File: src/rtl/lcd_pkg.sv
// Shared definitions for the HD44780 frame transmitter: command bytes,
// sequencer/write-engine encodings, the request triple and the menu string table.
package lcd_pkg;

    localparam logic [7:0] FUNC_SET  = 8'h38;
    localparam logic [7:0] DISP_ON   = 8'h0F;
    localparam logic [7:0] ENTRY     = 8'h06;
    localparam logic [7:0] CLEAR     = 8'h01;
    localparam logic [7:0] SET_DDRAM = 8'h80;
    localparam logic [7:0] LINE2     = 8'h40;

    localparam int INIT_LEN = 6;

    typedef enum logic [2:0] {
        ST_PWR_WAIT,
        ST_INIT,
        ST_IDLE,
        ST_ADDR1,
        ST_LINE1,
        ST_ADDR2,
        ST_LINE2,
        ST_CURS
    } lcd_state_t;

    typedef enum logic [1:0] {
        PH_SETUP,
        PH_EN_HI,
        PH_WAIT
    } wr_phase_t;

    typedef struct packed {
        logic [4:0] index1;
        logic [4:0] index2;
        logic [7:0] cursor_pos;
    } lcd_req_t;

    // 32 entries of exactly 16 characters; entry 31 is the blank line.
    localparam logic [127:0] STR_TABLE [32] = '{
        "MAIN MENU       ",
        "SET TIME        ",
        "SET ALARM       ",
        "BRIGHTNESS      ",
        "CONTRAST        ",
        "VOLUME          ",
        "LANGUAGE        ",
        "ABOUT           ",
        "HOURS: 00-23    ",
        "MINUTES: 00-59  ",
        "ALARM ON        ",
        "ALARM OFF       ",
        "SAVED           ",
        "CANCELLED       ",
        "ERROR           ",
        "PLEASE WAIT...  ",
        "LEVEL 1         ",
        "LEVEL 2         ",
        "LEVEL 3         ",
        "LEVEL 4         ",
        "ENGLISH         ",
        "DEUTSCH         ",
        "FRANCAIS        ",
        "ESPANOL         ",
        "FW VER 1.0      ",
        "HW REV B        ",
        "< BACK          ",
        "> NEXT          ",
        "[ OK ]          ",
        "0123456789ABCDEF",
        "abcdefghijklmnop",
        "                "
    };

    // Power-on command sequence: function set three times, display on, entry mode, clear.
    function automatic logic [7:0] init_cmd(input logic [3:0] step);
        case (step)
            4'd0, 4'd1, 4'd2: init_cmd = FUNC_SET;
            4'd3:             init_cmd = DISP_ON;
            4'd4:             init_cmd = ENTRY;
            default:          init_cmd = CLEAR;
        endcase
    endfunction

    // Character 0 of a string literal sits in the most significant byte.
    function automatic logic [7:0] str_char(input logic [4:0] index, input logic [3:0] char_idx);
        logic [127:0] s;
        s = STR_TABLE[index];
        str_char = s[{~char_idx, 3'b000} +: 8];
    endfunction

endpackage

File: src/rtl/lcd_frame_tx_rom.sv
// Menu string ROM with a single registered read port.
module lcd_string_rom
    import lcd_pkg::*;
(
    input  logic       clk,
    input  logic [4:0] index,
    input  logic [3:0] char_idx,
    output logic [7:0] char
);

    // One-cycle read latency; contents are constant so no reset is needed.
    always_ff @(posedge clk) begin
        char <= str_char(index, char_idx);
    end

endmodule

File: src/rtl/lcd_frame_tx.sv
// HD44780 8-bit bus driver: power-on init, then two 16-character lines plus a
// cursor placement per new request; lcd_done tells the menu controller the
// requested screen is on the glass.
module lcd_frame_tx
    import lcd_pkg::*;
#(
    parameter int PWR_CYC = 750_000,
    parameter int CMD_CYC = 2_500,
    parameter int CLR_CYC = 100_000,
    parameter int E_CYC   = 25
) (
    input  logic       clk,
    input  logic       reset_n,
    input  logic       begin_tx,
    input  logic [4:0] index1,
    input  logic [4:0] index2,
    input  logic [7:0] cursor_pos,
    output logic       lcd_done,
    output logic [7:0] lcd_data,
    output logic       lcd_rs,
    output logic       lcd_rw,
    output logic       lcd_en
);

    localparam int MAX_A   = (PWR_CYC > CLR_CYC) ? PWR_CYC : CLR_CYC;
    localparam int MAX_B   = (CMD_CYC > E_CYC) ? CMD_CYC : E_CYC;
    localparam int MAX_CYC = (MAX_A > MAX_B) ? MAX_A : MAX_B;
    localparam int CNT_W   = (MAX_CYC > 2) ? $clog2(MAX_CYC) : 1;

    localparam logic [CNT_W-1:0] PWR_LAST = CNT_W'(PWR_CYC - 1);
    localparam logic [CNT_W-1:0] CMD_LAST = CNT_W'(CMD_CYC - 1);
    localparam logic [CNT_W-1:0] CLR_LAST = CNT_W'(CLR_CYC - 1);
    localparam logic [CNT_W-1:0] E_LAST   = CNT_W'(E_CYC - 1);

    lcd_state_t       state;
    wr_phase_t        phase;
    logic [CNT_W-1:0] cnt;
    logic [3:0]       char_idx;
    logic             shown_valid;
    lcd_req_t         req;
    lcd_req_t         shown;
    lcd_req_t         triple;

    logic             req_new;
    logic             capture;
    logic             frame_end;
    logic [CNT_W-1:0] wait_last;

    lcd_state_t       nxt_state;
    logic [3:0]       nxt_idx;
    logic [7:0]       nxt_data;
    logic             nxt_rs;

    logic [4:0]       rom_index;
    logic [3:0]       rom_char_idx;
    logic [7:0]       rom_char;

    assign triple    = {index1, index2, cursor_pos};
    assign req_new   = begin_tx && (!shown_valid || (triple != shown));
    assign capture   = (state == ST_IDLE) && req_new;
    assign wait_last = (!lcd_rs && (lcd_data == CLEAR)) ? CLR_LAST : CMD_LAST;
    assign frame_end = (state == ST_CURS) && (phase == PH_WAIT) && (cnt == wait_last);
    assign lcd_done  = (state == ST_IDLE) && shown_valid && !(begin_tx && (triple != shown));
    assign lcd_rw    = 1'b0;

    // The ROM always looks one character ahead so its registered output is
    // settled by the time the next write's SETUP loads it onto the bus.
    assign rom_index    = ((state == ST_ADDR1) || (state == ST_LINE1)) ? req.index1 : req.index2;
    assign rom_char_idx = ((state == ST_LINE1) || (state == ST_LINE2)) ? char_idx + 4'd1 : 4'd0;

    lcd_string_rom u_rom (
        .clk      (clk),
        .index    (rom_index),
        .char_idx (rom_char_idx),
        .char     (rom_char)
    );

    // Decide the sequencer step and bus value that follow the current write.
    always_comb begin
        nxt_state = state;
        nxt_idx   = char_idx;
        nxt_data  = lcd_data;
        nxt_rs    = lcd_rs;
        case (state)
            ST_INIT: begin
                if (char_idx == 4'(INIT_LEN - 1)) begin
                    nxt_state = ST_IDLE;
                end else begin
                    nxt_idx  = char_idx + 4'd1;
                    nxt_data = init_cmd(char_idx + 4'd1);
                    nxt_rs   = 1'b0;
                end
            end
            ST_ADDR1: begin
                nxt_state = ST_LINE1;
                nxt_idx   = 4'd0;
                nxt_data  = rom_char;
                nxt_rs    = 1'b1;
            end
            ST_LINE1: begin
                if (char_idx == 4'd15) begin
                    nxt_state = ST_ADDR2;
                    nxt_data  = SET_DDRAM | LINE2;
                    nxt_rs    = 1'b0;
                end else begin
                    nxt_idx  = char_idx + 4'd1;
                    nxt_data = rom_char;
                    nxt_rs   = 1'b1;
                end
            end
            ST_ADDR2: begin
                nxt_state = ST_LINE2;
                nxt_idx   = 4'd0;
                nxt_data  = rom_char;
                nxt_rs    = 1'b1;
            end
            ST_LINE2: begin
                if (char_idx == 4'd15) begin
                    nxt_state = ST_CURS;
                    nxt_data  = SET_DDRAM | {1'b0, req.cursor_pos[6:0]};
                    nxt_rs    = 1'b0;
                end else begin
                    nxt_idx  = char_idx + 4'd1;
                    nxt_data = rom_char;
                    nxt_rs   = 1'b1;
                end
            end
            ST_CURS: begin
                nxt_state = ST_IDLE;
            end
            default: begin
                nxt_state = state;
            end
        endcase
    end

    // Sequencer and write engine: SETUP (1) -> EN_HI (E_CYC) -> WAIT (CMD/CLR).
    always_ff @(posedge clk or negedge reset_n) begin
        if (!reset_n) begin
            state       <= ST_PWR_WAIT;
            phase       <= PH_SETUP;
            cnt         <= '0;
            char_idx    <= '0;
            shown_valid <= 1'b0;
            lcd_data    <= '0;
            lcd_rs      <= 1'b0;
            lcd_en      <= 1'b0;
        end else begin
            case (state)
                ST_PWR_WAIT: begin
                    if (cnt == PWR_LAST) begin
                        state    <= ST_INIT;
                        phase    <= PH_SETUP;
                        cnt      <= '0;
                        char_idx <= '0;
                        lcd_data <= init_cmd(4'd0);
                        lcd_rs   <= 1'b0;
                    end else begin
                        cnt <= cnt + 1'b1;
                    end
                end
                ST_IDLE: begin
                    if (capture) begin
                        state    <= ST_ADDR1;
                        phase    <= PH_SETUP;
                        cnt      <= '0;
                        lcd_data <= SET_DDRAM;
                        lcd_rs   <= 1'b0;
                    end
                end
                default: begin
                    case (phase)
                        PH_SETUP: begin
                            phase  <= PH_EN_HI;
                            lcd_en <= 1'b1;
                            cnt    <= '0;
                        end
                        PH_EN_HI: begin
                            if (cnt == E_LAST) begin
                                phase  <= PH_WAIT;
                                lcd_en <= 1'b0;
                                cnt    <= '0;
                            end else begin
                                cnt <= cnt + 1'b1;
                            end
                        end
                        default: begin
                            if (cnt == wait_last) begin
                                state    <= nxt_state;
                                char_idx <= nxt_idx;
                                phase    <= PH_SETUP;
                                cnt      <= '0;
                                lcd_data <= nxt_data;
                                lcd_rs   <= nxt_rs;
                                if (frame_end) begin
                                    shown_valid <= 1'b1;
                                end
                            end else begin
                                cnt <= cnt + 1'b1;
                            end
                        end
                    endcase
                end
            endcase
        end
    end

    // Request snapshot and last-displayed triple; shown_valid qualifies shown.
    always_ff @(posedge clk) begin
        if (capture) begin
            req <= triple;
        end
        if (frame_end) begin
            shown <= req;
        end
    end

endmodule

File: config.mk
export PLATFORM = asap7
export DESIGN_NAME = lcd_frame_tx
export DESIGN_NICKNAME = d
export VERILOG_FILES = /design/src/rtl/lcd_pkg.sv /design/src/rtl/lcd_frame_tx_rom.sv /design/src/rtl/lcd_frame_tx.sv
export SDC_FILE = /design/constraint.sdc
export NUM_CORES = 1
export LEC_CHECK = 0
export ABC_AREA = 1
export BUFFER_PORTS_ARGS = -buffer_cell BUFx2_ASAP7_75t_R
export CAP_MARGIN = 20
export CORE_MARGIN = 0.5
export CORE_UTILIZATION = 55
export CORNER = BC
export CTS_CLUSTER_DIAMETER = 8
export DETAILED_ROUTE_END_ITERATION = 10
export PLACE_DENSITY = 0.83
export SLEW_MARGIN = 20
export SYNTH_ARGS = -nofsm -noshare
export SYNTH_HDL_FRONTEND = slang
export SYNTH_SLANG_ARGS = --single-unit
File: constraint.sdc
# times in ps, capacitances in fF
create_clock -name clk -period 560 [get_ports clk]
set_input_delay 28 -clock clk [delete_from_list [all_inputs] [get_ports clk]]
set_output_delay 28 -clock clk [all_outputs]
set_load 5 [all_outputs]
==> summary.txt, run 1 <==
Outcome
  – Status: finished clean

Yosys
  – Mapped Area: 122.3 um^2
  – Mean area per synthesized cell: between 0.1 and 0.15 um^2
  – Flops & latches, synth: 83
  – Share of flip-flops with an asynchronous set or reset: 0.4819
  – Cell variety after synth: 44
  – Mapped Cells: between 1,000 and 1,500
  – Yosys Warn Count: 1
  – Sequential area share after synthesis: 0.2266
  – Main synth FF type: DFFHQNx1

STA
  – Tmin final: 411.8 ps
  – Pins Over Slew Limit: 0
  – RSZ-0062 raised after global routing: no
  – Period utilisation layout: 0.7354
  – TNS Setup: 0 ps
  – Final Hold Vio Count: 0
  – Worst slew pin tran: 148.6 ps
  – Max Fclk: 2428 MHz
  – Final setup vio count: 0
  – Clk_skew: 5.485 ps
  – Normalized max-slew margin: 0.5357

Setup path
  – RR Startpoint: state[2]
  – Cell count of the worst reg-to-reg path: 15
  – Crit path max fanout: 29
  – Worst setup path class: reg -> reg
  – CP endpoint kind: register
  – FF-to-FF End: u_rom.char[6]
  – CP required: 599 ps
  – Flop-to-flop setup slack: 148 ps
  – Critical Path Source Type: register
  – Crit path DAT: around 450 ps

Route
  – Routed via count: 9,455
  – Avg Vias per Cell: 7.775
  – Routed Antenna Nets: 0
  – Drt pass-1 iters: 4
  – First-iteration detailed-routing DRC count: 198
  – DRC viols: 0
  – M2 Wirelength: between 900 and 1000 um
  – DR WL M3: 1377 um
  – Avg WL per Cell: 2.280 um
  – M4 routed WL: 356 um
  – DRT Wirelength: approximately 2800 um

Placement
  – Placer Congestion: 0.6395
  – Area after DPL: 125.7 um^2
  – IO buf count: 31
  – Detailed Place HPWL: between 2000 and 2500 um

Cells and area
  – Most common cell after layout, fill and taps aside: NAND2x1
  – Final instance area: approximately 130 um^2
  – Ant diodes: 0
  – Most frequent cells in the layout: 145 x NAND2x1, 132 x NOR2x1, 99 x INVx1
  – Layout cell share with drive strength beyond 1: 0.2116
  – NumNets Final: 1,122
  – Area Overhead vs Synth: 6.392%

GRT
  – First-pass GRT wire length: 4258 um
  – Pin count of the biggest net entering global routing: 41
  – Vias in the first global route: 8,180
  – Total track usage: 0.1346
  – Gr ovfl total: 0

Power
  – Clock share of power: 0.330
  – Switching part of the total power: 0.3589
  – Pwr dens: 4413 nW/um^2
  – Leakage: roughly 84 nW
  – Seq pwr share: 0.363
  – Net switching power: 0.2060 mW
  – Worst vdd ir: 2.296 mV
  – Logic gate share of total power: 0.307
  – Internal Power: about 0.37 mW

Hold path
  – Hold depth: 3
  – Hold EP: req[4]
  – Hold path start: cursor_pos[4]
  – Hold WC Path Type: in -> reg

Clock network
  – CTS root buf: BUFx4
  – Post_cts resized: 0
  – CTS sink count: 83
  – Clk buf depth: 2
  – Hold buffer count at cts: 18
  – Skew-Pair Late Insertion Delay: 51 ps
  – Worst-path clk slew: about 21 ps
  – CTS H-tree depth: 3
  – TritonCTS buffer count: 9
  – CTS tree: built
  – # Post-CTS Setup Buffers: 0

Die
  – Initial core utilization: 0.5544
  – Die X: 15.91 um
  – Ports: 33
  – Die ar.: 253.1 um^2
  – Die height: between 15 and 20 um
  – Std-Cell Rows: 55
  – CORE AREA: around 220 um^2

Run
  – Max-Cap Viols: 0
state kept, by name (all words and copies together), names as in the netlist, 2 cells and up:
register,count
state,3
req,18
shown,18
phase,2
lcd_data,8
u_rom.char,7
cnt,20
char_idx,4
synthesized netlist by cell type (2+ instances only):
| cell | count | area share |
|---|---|---|
| AND2x2 | 28 | 0.020 |
| AND3x1 | 34 | 0.024 |
| AND4x1 | 11 | 0.0092 |
| AND5x1 | 2 | 0.0019 |
| AO21x1 | 98 | 0.070 |
| AO221x1 | 2 | 0.0024 |
| AO32x1 | 2 | 0.0019 |
| AOI211x1 | 7 | 0.010 |
| AOI21x1 | 59 | 0.056 |
| AOI22x1 | 3 | 0.0036 |
| BUFx12f | 3 | 0.0064 |
| BUFx2 | 26 | 0.016 |
| BUFx3 | 4 | 0.0029 |
| BUFx4f | 4 | 0.0038 |
| BUFx6f | 6 | 0.0072 |
| DFFASRHQNx1 | 40 | 0.12 |
| DFFHQNx1 | 43 | 0.10 |
| INVx1 | 99 | 0.035 |
| INVx2 | 3 | 0.0014 |
| NAND2x1 | 145 | 0.10 |
| NAND2x2 | 23 | 0.027 |
| NAND3x1 | 19 | 0.025 |
| NOR2x1 | 132 | 0.094 |
| NOR2x2 | 20 | 0.024 |
| NOR3x1 | 4 | 0.0052 |
| OA21x2 | 40 | 0.033 |
| OAI21x1 | 97 | 0.093 |
| OAI22x1 | 18 | 0.021 |
| OR3x1 | 3 | 0.0021 |
| OR4x1 | 10 | 0.0083 |
| OR5x1 | 2 | 0.0019 |
| XNOR2x2 | 7 | 0.0092 |
| XOR2x2 | 31 | 0.041 |
power groups by stage:
| stage | Combinational (mW) | Sequential [mW] | Clock (mW) |
|---|---|---|---|
| 3_3_place_gp | 0.169 | 0.215 | 0 |
| 2_1_floorplan | 0.151 | 0.214 | 0 |
| 3_5_place_dp | 0.170 | 0.215 | 0 |
| 5_1_grt | 0.181 | 0.209 | 0.196 |
| 4_1_cts | 0.173 | 0.209 | 0.191 |
| 6_report | 0.176 | 0.208 | 0.190 |
per-layer routing:
layer | global-route usage | vias to the layer above | part of all wire
M6 | 0 | 0 | 0
M3 | 0.2712 | 739 | 0.50
M4 | 0.03552 | 71 | 0.13
M2 | 0.3238 | 5111 | 0.35
M1 | - | 3534 | -
M5 | 0.02415 | 0 | 0.023
M7 | 0 | - | 0
cells by family after synthesis:
kind of cell    count (synthesis)  synth area share
simple gates                  436            0.3523
buf+inv                       148           0.07501
xor+xnor                       38           0.04985
flops                          83            0.2266
compound gates                329            0.2955
other cells                     2         0.0007156
worst max-delay path by stage:
stage,from,endpoint,slack [ps],cells past startpoint
2_1_floorplan,state[0],u_rom.char[2],270,16
3_3_place_gp,state[2],u_rom.char[5],169,14
3_5_place_dp,state[2],u_rom.char[5],165,14
4_1_cts,state[2],u_rom.char[6],164,15
5_1_grt,state[2],u_rom.char[6],143,15
6_report,state[2],u_rom.char[6],148,15
worst max-delay path: stages, from the launching register on:
cell	delay [ps]
DFFASRHQNx1	86
INVx6	15
NAND3x2	29
NAND2x2	23
NAND2x2	12
OAI21x1	9
BUFx3	36
NOR2x2	38
INVx2	30
NOR2x1	24
NOR2x1	11
INVx1	14
AOI211x1	11
NAND2x1	16
AOI21x1	10
OAI21x1	10
area by class of cell:
cell class / count / area, um^2
fillers: 1107 / 90.45
multi-input cells: 803 / 85.29
flip-flops and latches: 83 / 27.70
inverters: 105 / 4.797
repair buffers: 58 / 4.666
well taps: 110 / 3.208
clock buffers: 14 / 2.216
tie cells: 41 / 1.793
clock inverters: 2 / 0.3937
per-stage QoR:
step           std cells  worst slack (ps)  power, mW  utilization  hold WS, ps
2_1_floorplan       1075             270.0     0.3648            -        11.10
3_3_place_gp        1178             168.9     0.3845       0.5691        37.38
3_5_place_dp        1179             164.8     0.3849       0.5700        38.63
4_1_cts             1213             164.5     0.5723       0.5878       0.4436
5_1_grt             1216             143.4     0.5861       0.5898        1.004
6_report            1216             148.2     0.5740       0.5898        3.008
No activity file was read; power rests on OpenSTA's default activity.
==> run 2: changes to the inputs <==
--- a/config.mk
+++ b/config.mk
@@ -13,7 +13,7 @@
 export CORNER = BC
 export CTS_CLUSTER_DIAMETER = 8
 export DETAILED_ROUTE_END_ITERATION = 10
-export PLACE_DENSITY = 0.83
+export PLACE_DENSITY = 0.86
 export SLEW_MARGIN = 20
 export SYNTH_ARGS = -nofsm -noshare
 export SYNTH_HDL_FRONTEND = slang
==> constraint.sdc (replaced) <==
# times in ps, capacitances in fF
create_clock -name clk -period 367 [get_ports clk]
set_input_delay 18.35 -clock clk [delete_from_list [all_inputs] [get_ports clk]]
set_output_delay 18.35 -clock clk [all_outputs]
set_load 5 [all_outputs]
==> run 2 against run 1 <==
Net effect:
- via count rose by 2.9%
- largest power group unchanged
- first-iteration DRC count fell by 5.1%
- final area rose by 1.9%
- worst setup slack got worse by 130 ps
- clock skew fell by 1.4 ps
- die area did not move
- global-route usage rose by 0.50 points
- sequential cell count did not move
- register-to-register slack got worse by 130 ps
- routed wire length rose by 2.5%
- critical path depth did not move
- highest routed layer unchanged
==> summary.txt, run 2 (same netlist as run 1, synthesis figures left out) <==
Route
  – DRC viols: 0 (unchanged)
  – Routed Antenna Nets: 0 (unchanged)
  – Drt pass-1 iters: 4 (unchanged)
  – Routed via count: 9,725 (+2.9%)
  – Avg Vias per Cell: 7.761 (-0.18%)
  – DRT Wirelength: 2841 um (+2.5%)
  – Avg WL per Cell: 2.267 um (-0.54%)
  – First-iteration detailed-routing DRC count: 188 (-5.1%)

Setup path
  – CP Depth: 15 (unchanged)
  – Crit path DAT: 389 ps (-62 ps)
  – Cell count of the worst reg-to-reg path: 15 (unchanged)
  – Crit-path leading delay family: simple AND/OR/NAND/NOR gates
  – Buffers and inverters on the worst path: 2 (-2)
  – CP required: 405 ps (-194 ps)
  – Worst setup path class: reg -> reg
  – Slowest cell on crit path: DFFASRHQNx1
  – Crit path max fanout: 26 (-10%)
  – CP endpoint kind: register
  – Max incr delay on CP: 70 ps (-15 ps)
  – Crit path top cell by count: NAND2x2
  – Critical Path Source Type: register
  – Cell Chain, Critical Path: NOR2x2, NAND2x2, NAND2x2, NAND2x2, OAI21x1, BUFx6f, NAND2x2, INVx5, NAND2x1, OAI21x1, AOI21x1, NAND2x1, NAND2x1, AOI21x1, OAI21x1

Cells and area
  – Most common cell after layout, fill and taps aside: NAND2x1
  – FF/Latch Area: 27.70 um^2 (unchanged)
  – Largest register FFs: 20 (unchanged)
  – NumNets Final: 1,159 (+3.3%)
  – Area Overhead vs Synth: 8.444%
  – Multi-input gate area: 85.29 um^2 (unchanged)
  – Biggest register: cnt
  – Layout cell share with drive strength beyond 1: 0.2371 (+0.02552)
  – Most frequent cells in the layout: 145 x NAND2x1, 132 x NOR2x1, 99 x INVx1
  – Final instance area: 132.6 um^2 (+1.9%)
  – FILL cells: 1,050 (-5.1%)
  – Ant diodes: 0 (unchanged)
  – Largest registers: cnt (20), req (18), shown (18)

Die
  – Die ar.: 253.1 um^2 (unchanged)
  – Ports: 33 (unchanged)
  – Die height: 15.91 um (unchanged)
  – CORE AREA: 220.5 um^2 (unchanged)
  – Std-Cell Rows: 55 (unchanged)
  – Die X: 15.91 um (unchanged)
  – Initial core utilization: 0.5544 (unchanged)

STA
  – Max Fclk: 2852 MHz (+17%)
  – Period utilisation layout: 0.9556 (+0.2202)
  – Tmin final: 350.7 ps (-61.14 ps)
  – Worst slew pin tran: 146.9 ps (-1.723 ps)
  – Pins Over Slew Limit: 0 (unchanged)
  – TNS Setup: 0 ps (unchanged)
  – Normalized max-slew margin: 0.5411 (+0.005384)
  – Final Hold Vio Count: 0 (unchanged)
  – Final setup vio count: 0 (unchanged)
  – RSZ-0062 raised after global routing: no
  – Clk_skew: 4.120 ps (-1.365 ps)

GRT
  – Gr ovfl total: 0 (unchanged)
  – First-pass GRT wire length: 4443 um (+4.3%)
  – Pin count of the biggest net entering global routing: 41 (unchanged)
  – Total track usage: 0.1396 (+0.005011)
  – Vias in the first global route: 8,660 (+5.9%)

Power
  – Clock share of power: 0.316 (-0.014)
  – Logic gate share of total power: 0.320 (+0.013)
  – Tot Pwr: 0.8742 mW (+52%)
  – Pwr dens: 6594 nW/um^2 (+49%)
  – Net switching power: 0.3213 mW (+56%)
  – Internal Power: 0.5528 mW (+50%)
  – Leakage: 86.08 nW (+2.7%)
  – Worst vdd ir: 2.378 mV (+3.6%)
  – Switching part of the total power: 0.3676 (+0.008616)
  – Seq pwr share: 0.363 (about the same)

Placement
  – Placer Congestion: 0.6780 (+6.0%)
  – IO buf count: 31 (unchanged)
  – Detailed Place HPWL: 2172 um (+4.0%)
  – Area after DPL: 127.6 um^2 (+1.5%)

Outcome
  – Status: finished clean

Clock network
  – Skew-Pair Late Insertion Delay: 49 ps (-2 ps)
  – # Post-CTS Setup Buffers: 0 (unchanged)
  – CTS tree: built
  – CTS root buf: BUFx4
  – CTS H-tree depth: 3 (unchanged)
  – Clk buf depth: 2 (unchanged)
  – CTS sink count: 83 (unchanged)
  – Worst-path clk slew: 20 ps (about the same)
  – TritonCTS buffer count: 9 (unchanged)

Hold path
  – Hold WC Path Type: in -> async

Run
  – Max-Cap Viols: 0 (unchanged)
[run 2: what timing repair did]
action	CTS	global route
resized for setup	0	0
endpoints found under the hold margin	58	0
hold buffers	37	0
[run 2: per-stage QoR]
stage,setup WS [ps],utilization,cells,hold slack [ps]
after CTS,26.66,0.6012,1253,4.491
after global placement,28.34,0.5786,1200,35.84
after global routing,14.21,0.6012,1253,3.055
after floorplan,77.04,-,1075,1.447
after detailed placement,26.03,0.5786,1200,35.92
final,16.31,0.6012,1253,2.837
[run 2: power groups by stage]
| stage | combinational, mW | sequential (mW) | clock [mW] |
|---|---|---|---|
| 4_1_cts | 0.274 | 0.318 | 0.278 |
| 5_1_grt | 0.287 | 0.318 | 0.288 |
| 2_1_floorplan | 0.231 | 0.326 | 0 |
| 3_3_place_gp | 0.264 | 0.328 | 0 |
| 6_report | 0.280 | 0.318 | 0.277 |
| 3_5_place_dp | 0.266 | 0.328 | 0 |
[run 2: path summary, 6_finish.rpt]
kind	startpoint	end	slack [ps]
max	state[1]	u_rom.char[3]	16
min	reset_n	cnt[13]	3
max reg2reg	state[1]	u_rom.char[3]	16
min reg2reg	shown_valid	shown_valid	38
max in group asynchronous	reset_n	state[0]	333
min in group clk	cursor_pos[2]	req[2]	6
[run 2: area by class of cell]
class | instances | area share
flip-flops and latches | 83 | 0.2090
clock buffers | 13 | 0.01496
well taps | 110 | 0.02419
multi-input cells | 803 | 0.6434
clock inverters | 3 | 0.002309
repair buffers | 95 | 0.05653
tie cells | 41 | 0.01353
inverters | 105 | 0.03618
[run 2: metal layers]
metal	track usage	vias to the layer above	wire length, um
M1	-	3608	-
M2	0.3210	5217	912
M3	0.2977	813	1471
M4	0.03520	87	394
M5	0.02070	0	63
M6	0	0	0
M7	0	-	0
==> run 3: changes to the inputs <==
--- a/config.mk
+++ b/config.mk
@@ -6,7 +6,7 @@
 export NUM_CORES = 1
 export LEC_CHECK = 0
 export ABC_AREA = 1
-export BUFFER_PORTS_ARGS = -buffer_cell BUFx2_ASAP7_75t_R
+export BUFFER_PORTS_ARGS = -buffer_cell BUFx3_ASAP7_75t_R
 export CAP_MARGIN = 20
 export CORE_MARGIN = 0.5
 export CORE_UTILIZATION = 55
==> run 3 against run 2 <==
Net effect:
- utilization up 0.16 points
- critical path type unchanged
- global-route usage about the same
- sequential share of layout area fell by 0.055 points
- total power rose by 0.87%
- count of clock-buffer cells in the layout is 2 lower
- largest power group unchanged
==> summary.txt, run 3 (same netlist as run 1, synthesis figures left out) <==
Outcome
  – Status: finished clean

Setup path
  – CP endpoint kind: register
  – Crit path max fanout: 22 (-15%)
  – CP required: 405 ps (about the same)
  – Worst setup path class: reg -> reg
  – Crit path DAT: 398 ps (+10 ps)
  – Critical Path Source Type: register

Cells and area
  – Largest registers: cnt (20), req (18), shown (18)
  – Most frequent cells in the layout: 145 x NAND2x1, 132 x NOR2x1, 99 x INVx1
  – Ant diodes: 0 (unchanged)
  – Final instance area: 132.9 um^2 (+0.26%)
  – NumNets Final: 1,154 (-0.43%)
  – Area Overhead vs Synth: 8.730%
  – Largest register FFs: 20 (unchanged)
  – Biggest register: cnt
  – Layout cell share with drive strength beyond 1: 0.2337 (-0.003352)
  – Most common cell after layout, fill and taps aside: NAND2x1

Route
  – Avg WL per Cell: 2.276 um (+0.40%)
  – Routed via count: 9,681 (-0.45%)
  – Drt pass-1 iters: 3 (-1)
  – Routed Antenna Nets: 0 (unchanged)
  – First-iteration detailed-routing DRC count: 255 (+36%)
  – Avg Vias per Cell: 7.757 (about the same)
  – DRC viols: 0 (unchanged)
  – DRT Wirelength: 2841 um (unchanged)

GRT
  – Vias in the first global route: 8,804 (+1.7%)
  – First-pass GRT wire length: 4448 um (+0.11%)
  – Total track usage: 0.1400 (+0.0003487)
  – Gr ovfl total: 0 (unchanged)
  – Pin count of the biggest net entering global routing: 41 (unchanged)

Clock network
  – CTS root buf: BUFx4
  – Worst-path clk slew: 23 ps (+3 ps)
  – Post_cts resized: 0 (unchanged)
  – Clk buf depth: 2 (unchanged)
  – CTS H-tree depth: 3 (unchanged)
  – TritonCTS buffer count: 9 (unchanged)
  – Skew-Pair Late Insertion Delay: 52 ps (+3 ps)
  – CTS sink count: 83 (unchanged)
  – CTS tree: built

Die
  – CORE AREA: 220.5 um^2 (unchanged)
  – Initial core utilization: 0.5544 (unchanged)
  – Std-Cell Rows: 55 (unchanged)
  – Die height: 15.91 um (unchanged)
  – Die X: 15.91 um (unchanged)
  – Die ar.: 253.1 um^2 (unchanged)
  – Ports: 33 (unchanged)

Placement
  – Post-Place Setup Slack: 23.08 ps (-2.943 ps)
  – Placer Congestion: 0.6517 (-3.9%)
  – Detailed Place HPWL: 2122 um (-2.3%)
  – IO buf count: 31 (unchanged)
  – Area after DPL: 127.4 um^2 (-0.15%)

STA
  – Normalized max-slew margin: 0.5431 (+0.002085)
  – Final worst slack: 7.219 ps (-9.091 ps)
  – TNS Setup: 0 ps (unchanged)
  – Pins Over Slew Limit: 0 (unchanged)
  – Max Fclk: 2779 MHz (-2.5%)
  – RSZ-0062 raised after global routing: no
  – Clk_skew: 5.796 ps (+1.676 ps)
  – Final Hold Vio Count: 0 (unchanged)
  – Period utilisation layout: 0.9803 (+0.02477)
  – Final setup vio count: 0 (unchanged)
  – Tmin final: 359.8 ps (+9.091 ps)
  – Worst slew pin tran: 146.2 ps (-0.6671 ps)

Power
  – Tot Pwr: 0.8818 mW (+0.87%)
  – Worst vdd ir: 3.699 mV (+56%)
  – Leakage: 86.24 nW (+0.18%)
  – Pwr dens: 6634 nW/um^2 (+0.60%)

Hold path
  – Hold WC Path Type: in -> reg

Run
  – Max-Cap Viols: 0 (unchanged)
[run 3: changes by cell type in the layout (fill, tap and decap cells not counted), sizes merged]
cell     previous run  this run
BUF               108       101
CKINVDC             0         2
[run 3: cell type report]
class | count | area (um^2)
Clock buffer | 11 | 1.793
Inverter | 105 | 4.797
Tie cell | 41 | 1.793
Multi-Input combinational cell | 803 | 85.29
Timing Repair Buffer | 90 | 7.377
Sequential cell | 83 | 27.70
Tap cell | 110 | 3.208
Fill cell | 1079 | 87.60
Clock inverter | 5 | 0.9623
[run 3: repair_timing]
item | in CTS | in global routing
setup buffers | 0 | 0
endpoints found under the hold margin | 58 | 0
hold buffers | 38 | 0
[run 3: worst paths after layout]
check                       startpoint             to  slack, ps  cells past startpoint
setup / recovery              state[0]  u_rom.char[3]          7                     15
hold / removal               index2[1]         req[9]          2                      4
setup reg to reg              state[0]  u_rom.char[3]          7                     15
hold reg to reg            shown_valid    shown_valid         39                      1
max in group asynchronous      reset_n    lcd_data[5]        325                      3
min in group asynchronous      reset_n        cnt[14]          6                      3
[run 3: stage by stage]
stage	cells	util	hold slack, ps
finish	1248	0.6028	2.170
CTS	1248	0.6028	1.580
global route	1248	0.6028	0.1232
global placement	1194	0.5777	33.89
detailed placement	1194	0.5777	33.66
floorplan	1075	-	1.447
[run 3: metal layers]
metal  up-vias  wire length (um)  global-route usage
M2        5197               921              0.3123
M6           0                 0                   0
M3         763              1446              0.2925
M4         123               374             0.04107
M7           -                 0                   0
M1        3598                 -                   -
M5           0                98             0.03351
[run 3: worst max-delay path, stage by stage, from the launching register on]
cell and delay, ps:
DFFASRHQNx1 67, NOR2x2 22, NAND2x2 28, NAND2x2 20, NAND2x2 13, OAI21x1 17
BUFx6f 22, NAND2x2 37, INVx5 16, NAND2x1 17, OAI21x1 10, AOI21x1 13
NAND2x1 10, NAND2x1 12, AOI21x1 9, OAI21x1 10
[run 3: power breakdown]
group	internal [mW]	switching, mW
combinational	0.0984	0.181
clock	0.143	0.141
sequential	0.307	0.00992
total	0.549	0.333
